### config.mk
export PLATFORM = ihp-sg13g2
export DESIGN_NAME = logic_reduce_pipe
export DESIGN_NICKNAME = d
export VERILOG_FILES = /design/src/rtl/logic_reduce_pipe.sv
export SDC_FILE = /design/constraint.sdc
export NUM_CORES = 1
export LEC_CHECK = 0
export ABC_AREA = 1
export BUFFER_PORTS_ARGS = -buffer_cell sg13g2_buf_2
export CAP_MARGIN = 0
export CORE_MARGIN = 20
export CORE_UTILIZATION = 25
export CTS_BUF_LIST = sg13g2_buf_8
export CTS_CLUSTER_DIAMETER = 150
export CTS_CLUSTER_SIZE = 6
export DETAILED_ROUTE_END_ITERATION = 16
export GPL_ROUTABILITY_DRIVEN = 0
export HOLD_SLACK_MARGIN = 0.12
export PLACE_DENSITY = 0.48
export SLEW_MARGIN = 20
export SYNTH_ARGS = -nofsm -noshare
export SYNTH_HDL_FRONTEND = slang
export SYNTH_SLANG_ARGS = --single-unit
### constraint.sdc
create_clock -name clk -period 1.3 [get_ports clk]
set_clock_uncertainty 0.05 [all_clocks]
set_input_delay 0.195 -clock clk [delete_from_list [all_inputs] [get_ports clk]]
set_output_delay 0.195 -clock clk [all_outputs]
set_load 0.05 [all_outputs]
### src/rtl/logic_reduce_pipe.sv
// logic_reduce_pipe
//   Pipelined N-input bitwise reduction gate with valid/ready flow control.
//   Each accepted transaction reduces NIN words of WIDTH bits with the
//   function chosen by in_mode: OR, AND, XOR or NOR. The result travels
//   through STAGES stage registers and then an output register, so a
//   transaction accepted at edge t is presented after edge t+STAGES.
//   A stall (out_valid && !out_ready) freezes the whole pipe. Bubbles move
//   forward only when the whole pipe advances.
//
// Ports
//   clk        rising-edge clock
//   reset      asynchronous, active-high reset
//   in_valid   in_data/in_mode hold a transaction
//   in_ready   pipe can accept this cycle (= !stall)
//   in_data    NIN packed words, word k = in_data[k*WIDTH +: WIDTH]
//   in_mode    00 OR, 01 AND, 10 XOR, 11 NOR
//   out_valid  out_data/out_mode hold a result
//   out_ready  downstream accepts this cycle
//   out_data   reduction result
//   out_mode   mode that produced out_data
//   out_count  completed output transfers, modulo 2^CNTW
module logic_reduce_pipe #(
    parameter int WIDTH  = 8,
    parameter int NIN    = 3,
    parameter int STAGES = 2,
    parameter int CNTW   = 16
) (
    input  logic                 clk,
    input  logic                 reset,
    input  logic                 in_valid,
    output logic                 in_ready,
    input  logic [NIN*WIDTH-1:0] in_data,
    input  logic [1:0]           in_mode,
    output logic                 out_valid,
    input  logic                 out_ready,
    output logic [WIDTH-1:0]     out_data,
    output logic [1:0]           out_mode,
    output logic [CNTW-1:0]      out_count
);

    // Bitwise reduction of all words under the selected mode.
    function automatic logic [WIDTH-1:0] reduce_words(
        input logic [1:0]           mode,
        input logic [NIN*WIDTH-1:0] words
    );
        logic [WIDTH-1:0] r_or;
        logic [WIDTH-1:0] r_and;
        logic [WIDTH-1:0] r_xor;
        logic [WIDTH-1:0] res;
        r_or  = '0;
        r_and = '1;
        r_xor = '0;
        for (int k = 0; k < NIN; k++) begin
            r_or  = r_or  | words[k*WIDTH +: WIDTH];
            r_and = r_and & words[k*WIDTH +: WIDTH];
            r_xor = r_xor ^ words[k*WIDTH +: WIDTH];
        end
        case (mode)
            2'b00:   res = r_or;
            2'b01:   res = r_and;
            2'b10:   res = r_xor;
            default: res = ~r_or;
        endcase
        return res;
    endfunction

    logic                 vld_q  [STAGES];
    logic [WIDTH-1:0]     data_q [STAGES];
    logic [1:0]           mode_q [STAGES];
    logic                 out_vld_q;
    logic [WIDTH-1:0]     out_data_q;
    logic [1:0]           out_mode_q;
    logic [CNTW-1:0]      cnt_q;

    logic [WIDTH-1:0]     data_d;
    logic [CNTW-1:0]      cnt_d;
    logic                 stall;
    logic                 xfer;

    // The stall depends only on the output register and out_ready, so there
    // is no combinational path from in_valid to any output.
    assign stall    = out_vld_q && !out_ready;
    assign xfer     = out_vld_q && out_ready;
    assign in_ready = !stall;
    assign data_d   = reduce_words(in_mode, in_data);
    assign cnt_d    = cnt_q + CNTW'(1);

    // Stage registers plus output register: all advance together or all hold.
    always_ff @(posedge clk or posedge reset) begin
        if (reset) begin
            for (int s = 0; s < STAGES; s++) begin
                vld_q[s]  <= 1'b0;
                data_q[s] <= '0;
                mode_q[s] <= 2'b00;
            end
            out_vld_q  <= 1'b0;
            out_data_q <= '0;
            out_mode_q <= 2'b00;
        end else if (!stall) begin
            vld_q[0]  <= in_valid;
            data_q[0] <= data_d;
            mode_q[0] <= in_mode;
            for (int s = 1; s < STAGES; s++) begin
                vld_q[s]  <= vld_q[s-1];
                data_q[s] <= data_q[s-1];
                mode_q[s] <= mode_q[s-1];
            end
            out_vld_q  <= vld_q[STAGES-1];
            out_data_q <= data_q[STAGES-1];
            out_mode_q <= mode_q[STAGES-1];
        end
    end

    // Delivered-result counter, wraps silently.
    always_ff @(posedge clk or posedge reset) begin
        if (reset) begin
            cnt_q <= '0;
        end else if (xfer) begin
            cnt_q <= cnt_d;
        end
    end

    assign out_valid = out_vld_q;
    assign out_data  = out_data_q;
    assign out_mode  = out_mode_q;
    assign out_count = cnt_q;

endmodule

Yosys cells after proc, flatten, opt, wreduce, memory -nomap -nowiden
Cells that the tools add are included. W data, S select, Z words.

Flip-flop bits (word level): 49. Latch bits: 0. Bits in writable memories: 0. Bits in read-only memories: 0. Output and inout bits: 28. Logic and storage cells: 26. Memories kept: 0.

Add/subtract/negate cells: 1. Multipliers: 0. Divide/modulo/power cells: 0. $lt $le $gt $ge: 0. Equality and inequality tests: 2. Shift-type cells: 0. Mux-type cells: 1. Bitwise operators: 7. Reductions and logical operators: 5.

Operators with widths (count): $pmux W8 S3 (1); $add A16 B1 Y16 const B (1); $and A8 B8 Y8 (2); $or A8 B8 Y8 (2); $xor A8 B8 Y8 (2); $not A8 Y8 (1); $eq A2 B1 Y1 const B (1); $eq A2 B2 Y1 const B (1); $logic_and A1 B1 Y1 (2); $logic_not A1 Y1 (2); $logic_not A2 Y1 (1).

Depth between registers and ports, before layout
Gate-level depths: netlist of the first run.

Depth in word-level cells: 4. Mapped depth: 8. Depth with buffers taken out: 8.

Worst setup path before layout of the first run
No wires, ideal clock.

Kind: reg2reg. From: register cnt_q[0], in the netlist out_count[0]. To: register cnt_q[15], in the netlist out_count[15]. Setup time: 0.120 ns. Data arrival time: 1.096 ns. Required time: 1.130 ns. Path slack: 0.034 ns. Stages on the path, launching flop included: 9. Cells stage by stage: dfrbpq_1 -> nand2_2 -> nor2_2 -> nand3_1 -> nor3_2 -> nand3_1 -> nor2b_2 -> nand3_1 -> nand2_1.

Longest elaborated chain between the ends: 1.

Ends and longest elaborated chain: from (decl) (line 73) `logic [CNTW-1:0] cnt_q;`; from (signal assigned) (line 119) `cnt_q <= cnt_d;`; $add A16 B1 Y16 (line 86) `assign cnt_d = cnt_q + CNTW'(1);`.

Every way passes these cells. A chain may end at the register's enable or synchronous reset.

Worst setup path after layout of the first run
Ends and elaborated chain as after synthesis.

==> flow_results.org, run 1 <==
** Pwr
- The worst-case IR drop observed on VDD is 7767 uV.
- For this design the static power due to leakage is 758.2 nW.
- Power spread over the standard cell area amounts to 901.2 mW/mm^2.

** Timing
- The max-fanout violation count was 0.
- Worst rel slew slack :: between 90 and 100%
- The final critical path takes up about nine tenths of the cycle.
- The routed design could run at a clock period as short as 1.187 ns.
- Setup-violating endpoint count in the final report :: 0
- Final count of hold timing violations :: 0
- The final number of max-transition violations came to 0.
- At the pin with the least slew margin, the transition time is 0.2326 ns.
- Timing would allow up to approximately 840 MHz.
- Setup repair after global routing left no endpoint under its margin.
- After routing, the total negative slack on setup checks comes to 0 ns.

** GRT
- Total Routing Usage GR :: 3.727%
- The number of antenna violations at the first check in global routing is 0.
- First-pass GRT wire length :: 12.66 mm
- Overflow left after global routing :: 0
- The via count of the first global-routing pass came to 2,165.
- Entering global routing, the biggest net connects 9 pins.

** Worst setup path
- Crit path arrival time :: 1.19 ns
- In this run the critical register-to-register path is captured at out_count[15].
- The startpoint identified for the worst register-to-register timing path is out_count[0].
- Worst setup EP type :: flop
- The worst setup path is of the reg2reg kind.
- Register-to-Register Setup Slack :: 0.11 ns
- For the worst setup path, the data required time is ~1.3 ns.
- Of all nets on the critical path, the largest fanout is 5.
- Critical Path Start Type :: flop
- Worst reg-to-reg path cell count :: 8

** Job
- Maximum Capacitance Violations :: 0

** Die
- Core region area :: roughly 0.017 sq mm
- The floorplan step defined a die boundary enclosing 0.03004 sq mm.
- The die is 173.3 um tall.
- Measured along the x axis, the die boundary spans 173.3 um.
- The initial utilization of the core area, before any placement, comes to between 20% and 30%.
- Number of well-tap cells placed :: 0
- Pin placement for this block handled between 50 and 60 I/O pins.
- Floorplan row count :: 34

** Place
- Detailed placement ended at an HPWL of between 6 and 7 mm.
- During placement, the flow inserted port buffers numbering 57.

** Clocking
- Clock transition at the registers of the reported paths :: 0.03 ns
- In this run the number of H-tree levels came out at 3.
- Number of gates resized after CTS :: 0
- Clock latency at the later pin of the worst-skew pair :: 0.17 ns
- Clock Tree Root :: sg13g2_buf_8
- Number of CTS-inserted buffers :: 9
- Max Root-Sink Buffers :: 2
- TritonCTS built the clock tree.
- For this design, the sink count on the clock tree is 49.

** Drt
- Antenna viol nets, final :: 0
- Via density per instance :: 5.439
- Remaining routing DRC violations :: 0
- Dividing the detail-routed wire length by the instance count gives 21.49 um.
- Number of optimization iterations in the first detailed-route pass :: 4
- Summed over all layers, the routed wires come to 7.887 mm.
- After the first detailed-routing iteration, the DRC count stood at 107.
- Summing over every cut layer, the via total after detailed routing is 1,996.

** Synthesis
- In this run, synthesis produced a sequential element count of 49.
- YS warnings :: 1
- Area leader, netlist :: sg13g2_dfrbpq_1
- Total nets after synthesis :: between 300 and 400
- The share of synthesized area in the top cell type comes to 54.02%.
- By area the synthesized netlist is led by sg13g2_dfrbpq_1, sg13g2_nand2_1, sg13g2_inv_1, sg13g2_o21ai_1, sg13g2_nand3_1.
- A synthesized cell averages between 15 and 20 sq um.
- For this run, the leading register cell type out of synthesis is sg13g2_dfrbpq_1.
- After synthesis, flip-flops and latches occupy 54.02% of the total area.
- After synthesis, the netlist uses 26 different library cells.
- Post-synthesis instance area :: 0.004443 sq mm
- Synthesis handed over a netlist of 278 instances.
- Most frequent cell after synthesis :: sg13g2_dfrbpq_1
- Most frequent cells after synthesis :: sg13g2_dfrbpq_1, sg13g2_inv_1, sg13g2_nand2_1

** Cells and area
- Area used by multi-input combinational logic :: about 0.0018 sq mm
- Area growth from synthesis to final layout :: 20.01%
- Final-stage net count :: 392
- Of the cells placed in the final design, the portion with a size suffix greater than 1 is 21.80%.
- Fill count :: ~1.1k
- Diodes inserted :: 0
- Core occupancy in the finished layout :: 31.21%
- The sequential cells in the finished layout cover a total of roughly 0.0024 sq mm.

** Hold path
- For hold timing, the worst endpoint is vld_q[1].
- Type of the worst min-delay path :: in2reg
- Critical hold path startpoint :: in_valid
- Worst hold path depth :: 3

** Status
- The run finished with clean final reports.
metrics by stage:
step / total power, mW / worst slack (ns) / instance area [sq um] / instances / hold slack, ns
after CTS: 4.871 / 0.08991 / 5325 / 366 / 0.1472
final: 4.806 / 0.1130 / 5333 / 367 / 0.1588
after global placement: 3.942 / 0.1296 / 5075 / 350 / 0.2252
after global routing: 5.041 / 0.005664 / 5333 / 367 / 0.1526
after floorplan: 3.557 / 0.03416 / 4445 / 278 / 0.2131
after detailed placement: 3.948 / 0.09590 / 5075 / 350 / 0.2303
registers in the layout, summed over array words and instances, names as in the netlist:
name and cells:
data_q 16, out_count 16, out_data 8, mode_q 4, out_mode 2, vld_q 2, out_valid 1
cells in the final DEF (no fill, tap or decap), types with 7 or more instances in the layout:
cell	n
sg13g2_nor3_1	7
sg13g2_buf_1	19
sg13g2_mux2_1	11
sg13g2_xnor2_1	9
sg13g2_nand3_1	23
sg13g2_buf_2	60
sg13g2_a21oi_1	18
sg13g2_nand2_1	40
sg13g2_nor2_1	14
sg13g2_buf_8	9
sg13g2_inv_1	49
sg13g2_o21ai_1	24
sg13g2_dfrbpq_1	49
critical path, stage by stage (launching register included):
cell	delay, ns
sg13g2_dfrbpq_1	0.23
sg13g2_nand2_2	0.08
sg13g2_nor2_2	0.07
sg13g2_nand3_1	0.15
sg13g2_nor3_2	0.13
sg13g2_nand3_1	0.14
sg13g2_nor2b_2	0.08
sg13g2_nand3_1	0.08
sg13g2_nand2_1	0.05
logic make-up after synthesis:
kind of cell / synth area share (%)
xor gates and xnor gates: 4.573
DFF: 54.02
muxes: 4.492
AOI/OAI and AO/OA: 9.390
buffers and inverters: 6.288
and+or+nand+nor: 21.23
layout make-up:
cell class                      instances  area share (%)
Multi-Input combinational cell        180           33.07
Clock buffer                            9           3.981
Timing Repair Buffer                   79           12.79
Inverter                               43           4.423
Sequential cell                        49           45.02
Clock inverter                          7          0.7145
power breakdown:
group	switching, mW	internal, mW
combinational	0.757	0.388
clock	0.379	0.526
sequential	0.156	2.60
per-layer routing:
metal | GRT usage [%] | vias to the layer above | routed length [um]
Metal5 | 0 | - | 0
Metal2 | 7.727 | 873 | 3517
Metal4 | 0 | 0 | 36
Metal3 | 7.187 | 8 | 4333
Metal1 | - | 1115 | -
timing repair:
action,CTS,global route
setup buffers,0,1
hold buffers,0,0
setup endpoints to repair,0,1
how the worst max path moves through the flow:
stage	startpoint	slack [ns]	endpoint
floorplan	out_count[0]	0.03	out_count[15]
global placement	out_count[4]	0.13	out_count[15]
detailed placement	out_count[4]	0.1	out_count[15]
CTS	out_count[4]	0.09	out_count[15]
global route	out_count[0]	0.006	out_count[15]
finish	out_count[0]	0.11	out_count[15]
No activity file was read; power rests on OpenSTA's default activity.
==> run 2: changes to the inputs <==
--- a/config.mk
+++ b/config.mk
@@ -9,14 +9,13 @@
 export BUFFER_PORTS_ARGS = -buffer_cell sg13g2_buf_2
 export CAP_MARGIN = 0
 export CORE_MARGIN = 20
-export CORE_UTILIZATION = 25
-export CTS_BUF_LIST = sg13g2_buf_8
+export CORE_UTILIZATION = 49
 export CTS_CLUSTER_DIAMETER = 150
 export CTS_CLUSTER_SIZE = 6
 export DETAILED_ROUTE_END_ITERATION = 16
 export GPL_ROUTABILITY_DRIVEN = 0
 export HOLD_SLACK_MARGIN = 0.12
-export PLACE_DENSITY = 0.48
+export PLACE_DENSITY = 0.81
 export SLEW_MARGIN = 20
 export SYNTH_ARGS = -nofsm -noshare
 export SYNTH_HDL_FRONTEND = slang
==> flow_results.org, run 2 (synthesis gave the netlist of run 1 again) <==
** Pwr
- Leakage :: 236.2 nW
- Worst voltage drop across the vdd grid :: 5430 uV
- Power spread over the standard cell area amounts to 852.0 mW/mm^2.

** Worst setup path
- In this run the critical register-to-register path is launched from out_count[0].
- Required time of the critical path :: 1.05 ns
- The critical path starts at out_valid.
- The signal on the critical path passes through nor2b_1 -> inv_1 -> buf_2.
- Along the worst path, the maximum fanout reaches 7.
- The critical path ends at in_ready.
- The critical path is of the reg2out type.
- Worst setup EP type :: primary output
- Crit path arrival time :: 0.95 ns
- Critical Path Start Type :: flop
- The largest single stage delay on the critical path is 0.22 ns.
- Counting buffers and inverters, the worst setup path is 3 cells deep.
- In this run the critical register-to-register path is captured at out_count[15].
- The slowest stage of the critical path is the sg13g2_dfrbpq_1 cell.
- Family with the most delay on the worst path :: buffers and inverters
- Register-to-Register Setup Slack :: 0.11 ns
- Counting cells, the worst reg-to-reg path comes to 8.
- The critical path contains buffers and inverters numbering 2 combined.

** GRT
- For this run, the total global-route usage over all layers was measured as 5.988%.
- Initial antenna violation count :: 0
- Pin count of the biggest net entering global routing :: 9
- After global routing the overflow that remains totals 0.
- Via count of the first global-routing pass :: 1,975
- The first global-routing pass estimated 12.07 mm of wire.

** Drt
- Via density per instance :: 5.412
- Number of optimization iterations in the first detailed-route pass :: 4
- Summing over every cut layer, the via total after detailed routing is around 2.0k.
- Iteration-0 DRC Markers :: 90
- After detailed routing, the average wire length per cell comes to 20.66 um.
- The routed design uses around 3.6 mm of Metal3 wire.
- Routed wire length :: 7.623 mm
- After detailed routing, the Metal4 layer carries 78 um of wire.
- Once detail routing completed, the nets flagged for antenna violations numbered 0.
- After detailed routing, the wire length on Metal2 is 3.902 mm.
- For this run, design rule violations remaining after detail routing come to 0.

** Clocking
- CTS tree :: done
- Clock Tree Root :: sg13g2_buf_4
- Clock transition at the registers of the reported paths :: 0.05 ns
- Max Root-Sink Buffers :: 2
- For the worst-skew pair, the clock arrives at the later sink with an insertion delay of 0.23 ns.
- Deepest level of the CTS H-tree :: 3
- Clock Sink Count :: a little under 50
- In this run, CTS created clock tree buffers numbering 9.

** Timing
- Min cycle time layout :: between 1 and 1.5 ns
- Share of the clock period used by the worst path :: 92.24%
- Number of max-fanout violations in the final report :: 0
- Pins over their slew limit :: 0
- Worst rel slew slack :: a little under 90%
- Highest attainable clock frequency :: 833.9 MHz
- Unrepaired setup endpoints after global routing :: no
- Final sum of negative setup slack :: 0 ns
- Worst Slack Setup Final :: 0.1008 ns
- Setup violations remaining at the end of the flow were counted as 0.
- The count of final hold-check violations is 0.
- For the pin with the worst max-slew slack, the measured transition is 0.3182 ns.

** Cells and area
- Area growth from synthesis to final layout :: 18.99%
- Non-filler instance count after layout :: 369
- Diodes inserted :: 0
- In the layout the commonest cells are sg13g2_buf_2, sg13g2_inv_1, sg13g2_dfrbpq_1.
- Share of cells above drive strength 1 :: 23.58%
- Sequential cell area :: 0.002411 sq mm
- The filler cells instantiated in the layout total 457.
- After routing the design area is 0.005287 sq mm.
- At the end of the flow, the number of nets in the layout was 394.
- Area used by multi-input combinational logic :: 0.001764 sq mm
- The library cell used most frequently in the layout, excluding fill and tap cells, is sg13g2_buf_2.

** Status
- The flow ran to the end, and the final reports show no timing, DRC or antenna violations.

** Die
- Number of well-tap cells placed :: 0
- Core region area :: 0.008622 sq mm
- The initial utilization of the core area, before any placement, comes to just over 50%.
- Floorplan row count :: 24
- Measured along the x axis, the die boundary spans 135.2 um.
- Pin placement for this block handled slightly below 60 I/O pins.
- Die H :: 135.2 um
- Die Footprint :: 0.01829 sq mm

** Place
- At the placement stage, the worst setup path has a slack of ~0.074 ns.
- Post-detailed-placement half-perimeter wirelength :: about 6 mm
- The number of placed instances, taps included, is 350.
- Post-placement cell area :: slightly above 0.005 sq mm
- Quantity of I/O buffers inserted on ports :: 57

** Job
- Maximum Capacitance Violations :: 0

** Hold path
- The worst hold path belongs to the class in2reg.
[run 2: cell types whose count changed in the layout (fill, tap and decap cells not counted)]
| cell | delta |
|---|---|
| sg13g2_buf_2 | +1 |
| sg13g2_buf_4 | +9 |
| sg13g2_dfrbpq_2 | +6 |
| sg13g2_dfrbpq_1 | -6 |
| sg13g2_dlygate4sd3_1 | +1 |
| sg13g2_buf_8 | -9 |
[run 2: through the flow]
stage          utilization (%)  power [mW]  hold slack, ns
3_3_place_gp             58.88       3.905          0.2263
2_1_floorplan                -       3.557          0.2131
3_5_place_dp             58.88       3.941          0.2270
6_report                 61.32       4.504          0.1464
4_1_cts                  61.03       4.532          0.1388
5_1_grt                  61.32       4.710          0.1386
[run 2: worst min-delay path by stage]
stage | start | endpoint | cells after the start
CTS | out_ready | out_count[0] | 3
detailed placement | out_count[10] | out_count[10] | 1
global route | out_ready | out_count[0] | 3
finish | out_ready | out_count[0] | 3
global placement | mode_q[2] | mode_q[2] | 2
floorplan | vld_q[0] | out_valid | 1
[run 2: timing repair]
item                       4_1_cts  5_1_grt
gates resized for setup          0        6
hold buffers                     1        0
setup buffers                    0        2
setup endpoints to repair        0        2
hold endpoints to repair         1        0
[run 2: power by group]
group	total (mW)	switching, mW	internal, mW
Sequential	2.77	0.162	2.60
Combinational	1.14	0.752	0.392
Clock	0.594	0.323	0.271
[run 2: tightest hold or removal path, delay by kind of cell]
| kind | cells | cell delay [ns] |
|---|---|---|
| buf+inv | 1 | 0.07 |
| xor+xnor | 1 | 0.07 |
| simple gates | 1 | 0.06 |
[run 2: area by class of cell]
type	count	area share, %
repair buffers	81	13.38
flip-flops and latches	49	45.61
clock inverters	7	0.7207
multi-input cells	180	33.36
clock buffers	9	2.471
inverters	43	4.461
[run 2: per-layer routing]
layer | GRT usage, % | vias up | part of all wire [%]
Metal3 | 9.668 | 20 | 48
Metal2 | 14.91 | 852 | 51
Metal5 | 0 | - | 0
Metal4 | 0 | 2 | 1.0
Metal1 | - | 1123 | -
==> run 3: changes to the inputs <==
--- a/config.mk
+++ b/config.mk
@@ -16,6 +16,7 @@
 export GPL_ROUTABILITY_DRIVEN = 0
 export HOLD_SLACK_MARGIN = 0.12
 export PLACE_DENSITY = 0.81
+export SETUP_SLACK_MARGIN = 0.3
 export SLEW_MARGIN = 20
 export SYNTH_ARGS = -nofsm -noshare
 export SYNTH_HDL_FRONTEND = slang
==> constraint.sdc (replaced) <==
create_clock -name clk -period 1 [get_ports clk]
set_clock_uncertainty 0.05 [all_clocks]
set_input_delay 0.15 -clock clk [delete_from_list [all_inputs] [get_ports clk]]
set_output_delay 0.15 -clock clk [all_outputs]
set_load 0.05 [all_outputs]
==> flow_results.org, run 3 (synthesis gave the netlist of run 1 again) <==
** GRT
- First-pass GRT wire length :: between 15 and 20 mm
- Global routing used 7.656% of the available tracks.
- Overflow left after global routing :: 0
- Entering global routing, the biggest net connects 9 pins.
- Initial antenna violation count :: 0
- Via count of the first global-routing pass :: 2,441

** Clocking
- Clock Sink Count :: 49
- TritonCTS built the clock tree.
- Clock Tree Root :: sg13g2_buf_4
- Number of CTS-inserted buffers :: 9
- The H-tree was split into 3 levels.
- After clock tree synthesis, the clock-pin slew on the worst setup and hold paths is 0.05 ns.
- Max Root-Sink Buffers :: 2
- Clock latency at the later pin of the worst-skew pair :: 0.24 ns

** Timing
- Highest attainable clock frequency :: 789.6 MHz
- Final sum of negative setup slack :: -1.191 ns
- After layout, the worst setup slack is -0.2665 ns.
- The worst pin sits at a relative slew slack of between 90% and 100%.
- The final number of max-transition violations was 0.
- Across all hold checks on the routed design, the worst slack comes to 0.1353 ns.
- Actual transition at the worst max-transition pin :: between 0.2 and 0.25 ns
- Min cycle time layout :: 1.266 ns
- The max-fanout violation count came to 0.
- Unrepaired setup endpoints after global routing :: yes
- Setup violations remaining at the end of the flow were counted as 17.
- Final count of hold timing violations :: 0
- The worst path uses 126.6% of the clock period.

** Cells and area
- The filler cells instantiated in the layout total 280.
- The library cells used most frequently in the layout, excluding fill and tap cells, are sg13g2_inv_1, sg13g2_buf_2, sg13g2_buf_1.
- Post-route design area :: ~0.007 sq mm
- In the final design database the tool counted approximately 450 nets.
- Diodes inserted :: 0
- Compared with the post-synthesis result, the final layout area differs by 61.62%.
- Non-filler instance count after layout :: 427
- Share of cells above drive strength 1 :: 44.03%

** Die
- The initialized floorplan defines 24 standard-cell rows.
- Tap insertion was completed with 0 tapcells.
- Core region area :: 0.008622 sq mm
- The die is 135.2 um tall.
- The floorplan step defined a die boundary enclosing around 0.018 sq mm.
- Die span in x :: 135.2 um
- Starting utilization of the core area :: about half
- In this run the count of I/O pins placed on the die edge is 58.

** Drt
- After detailed routing, the number of vias per cell comes to between 5 and 6.
- The detailed router used layers up to and including Metal4.
- The first routing iteration left 155 violations.
- Detailed routing placed a total of around 4.4 mm of wire on Metal3.
- The routed design uses around 210 um of Metal4 wire.
- The first detailed-routing pass took 4 iterations.
- Remaining routing DRC violations :: 0
- The routed layout has 2,403 vias.
- Routed wire length :: roughly 11 mm
- The count of nets left with antenna violations once routing finished came out at 0.
- In the final routing, the length of wire on Metal2 measures 6.032 mm.
- Dividing the detail-routed wire length by the instance count gives 24.84 um.

** Pwr
- Cell Pwr Density :: 1061 mW/mm^2
- PnR Total Power :: about 7.6 mW
- Leakage :: 178.8 nW
- Worst voltage drop across the vdd grid :: 12,210 uV

** Worst setup path
- Walking the worst path, the cells encountered are nand2_2 -> nor2_2 -> nand3_1 -> nor3_2 -> nand3_1 -> nor2b_2 -> nand3_1 -> nand2_1.
- Critical Path Start Type :: flop
- Family with the most delay on the worst path :: simple AND/OR/NAND/NOR gates
- Worst setup EP type :: flop
- CP Buf/Inv Count :: 0
- The largest individual stage delay along the critical path comes from the cell sg13g2_dfrbpq_2.
- CP max stage delay :: 0.20 ns
- Crit path arrival time :: 1.33 ns
- Crit-path most repeated cell :: sg13g2_nand3_1
- Along the worst path, the maximum fanout reaches 2.
- Startpoint-to-endpoint class of the critical path :: reg2reg
- At the worst endpoint, the required time is 1.06 ns.

** Status
- The run finished, with violations left.
- The checks that failed: negative setup slack.

** Place
- Placed Instances :: 368
- Quantity of I/O buffers inserted on ports :: 57
- Post-placement cell area :: 0.005385 sq mm
- Post-detailed-placement half-perimeter wirelength :: roughly 6.5 mm

** Hold path
- The path class of the tightest hold or removal check is in2reg.

** Job
- Maximum Capacitance Violations :: 0
-- run 3: layout make-up --
cell class / instances / area, sq um / share of cell area (%)
Clock buffer: 9 / 130.6 / 1.819
Clock inverter: 7 / 38.10 / 0.5306
Inverter: 43 / 277.6 / 3.866
Multi-Input combinational cell: 180 / 1949 / 27.13
Sequential cell: 49 / 2449 / 34.11
Timing Repair Buffer: 139 / 2337 / 32.54
-- run 3: metrics by stage --
stage	setup slack [ns]	utilization, %
2_1_floorplan	-0.1614	-
3_3_place_gp	-0.02702	62.46
3_5_place_dp	-0.07241	62.46
4_1_cts	-0.06565	79.15
5_1_grt	-0.2931	83.29
6_report	-0.2665	83.29
-- run 3: final timing paths --
kind,slack (ns),startpoint,cells past startpoint,end
max reg2reg,-0.27,out_count[0],8,out_count[15]
max,-0.27,out_count[0],8,out_count[15]
max in group asynchronous,0.41,reset,3,out_data[2]
min,0.14,in_data[22],4,data_q[14]
min in group asynchronous,0.19,reset,3,out_valid
min reg2reg,0.24,mode_q[2],2,mode_q[2]
-- run 3: worst register-to-register path, delay by kind of cell (launching register included) --
kind             cells  stage delay, ns
AND/OR/NAND/NOR      8            0.88
flip-flops           1            0.20
-- run 3: what timing repair did --
item                       in CTS  in global routing
resized for setup             130                 30
hold buffers                    3                  0
cloned                          0                  0
hold endpoints to repair        3                  0
pin swaps                       0                  5
setup endpoints to repair      75                 76
setup buffers                  26                 14
-- run 3: routing by layer --
metal,GRT usage [%],vias to the layer above
Metal5,0,-
Metal4,0,0
Metal3,10.87,44
Metal2,21.03,1122
Metal1,-,1237
-- run 3: power by group --
group          internal, mW  switching, mW
Sequential             3.43          0.252
Combinational          1.72           1.42
Clock                 0.353          0.444
Total                  5.50           2.11
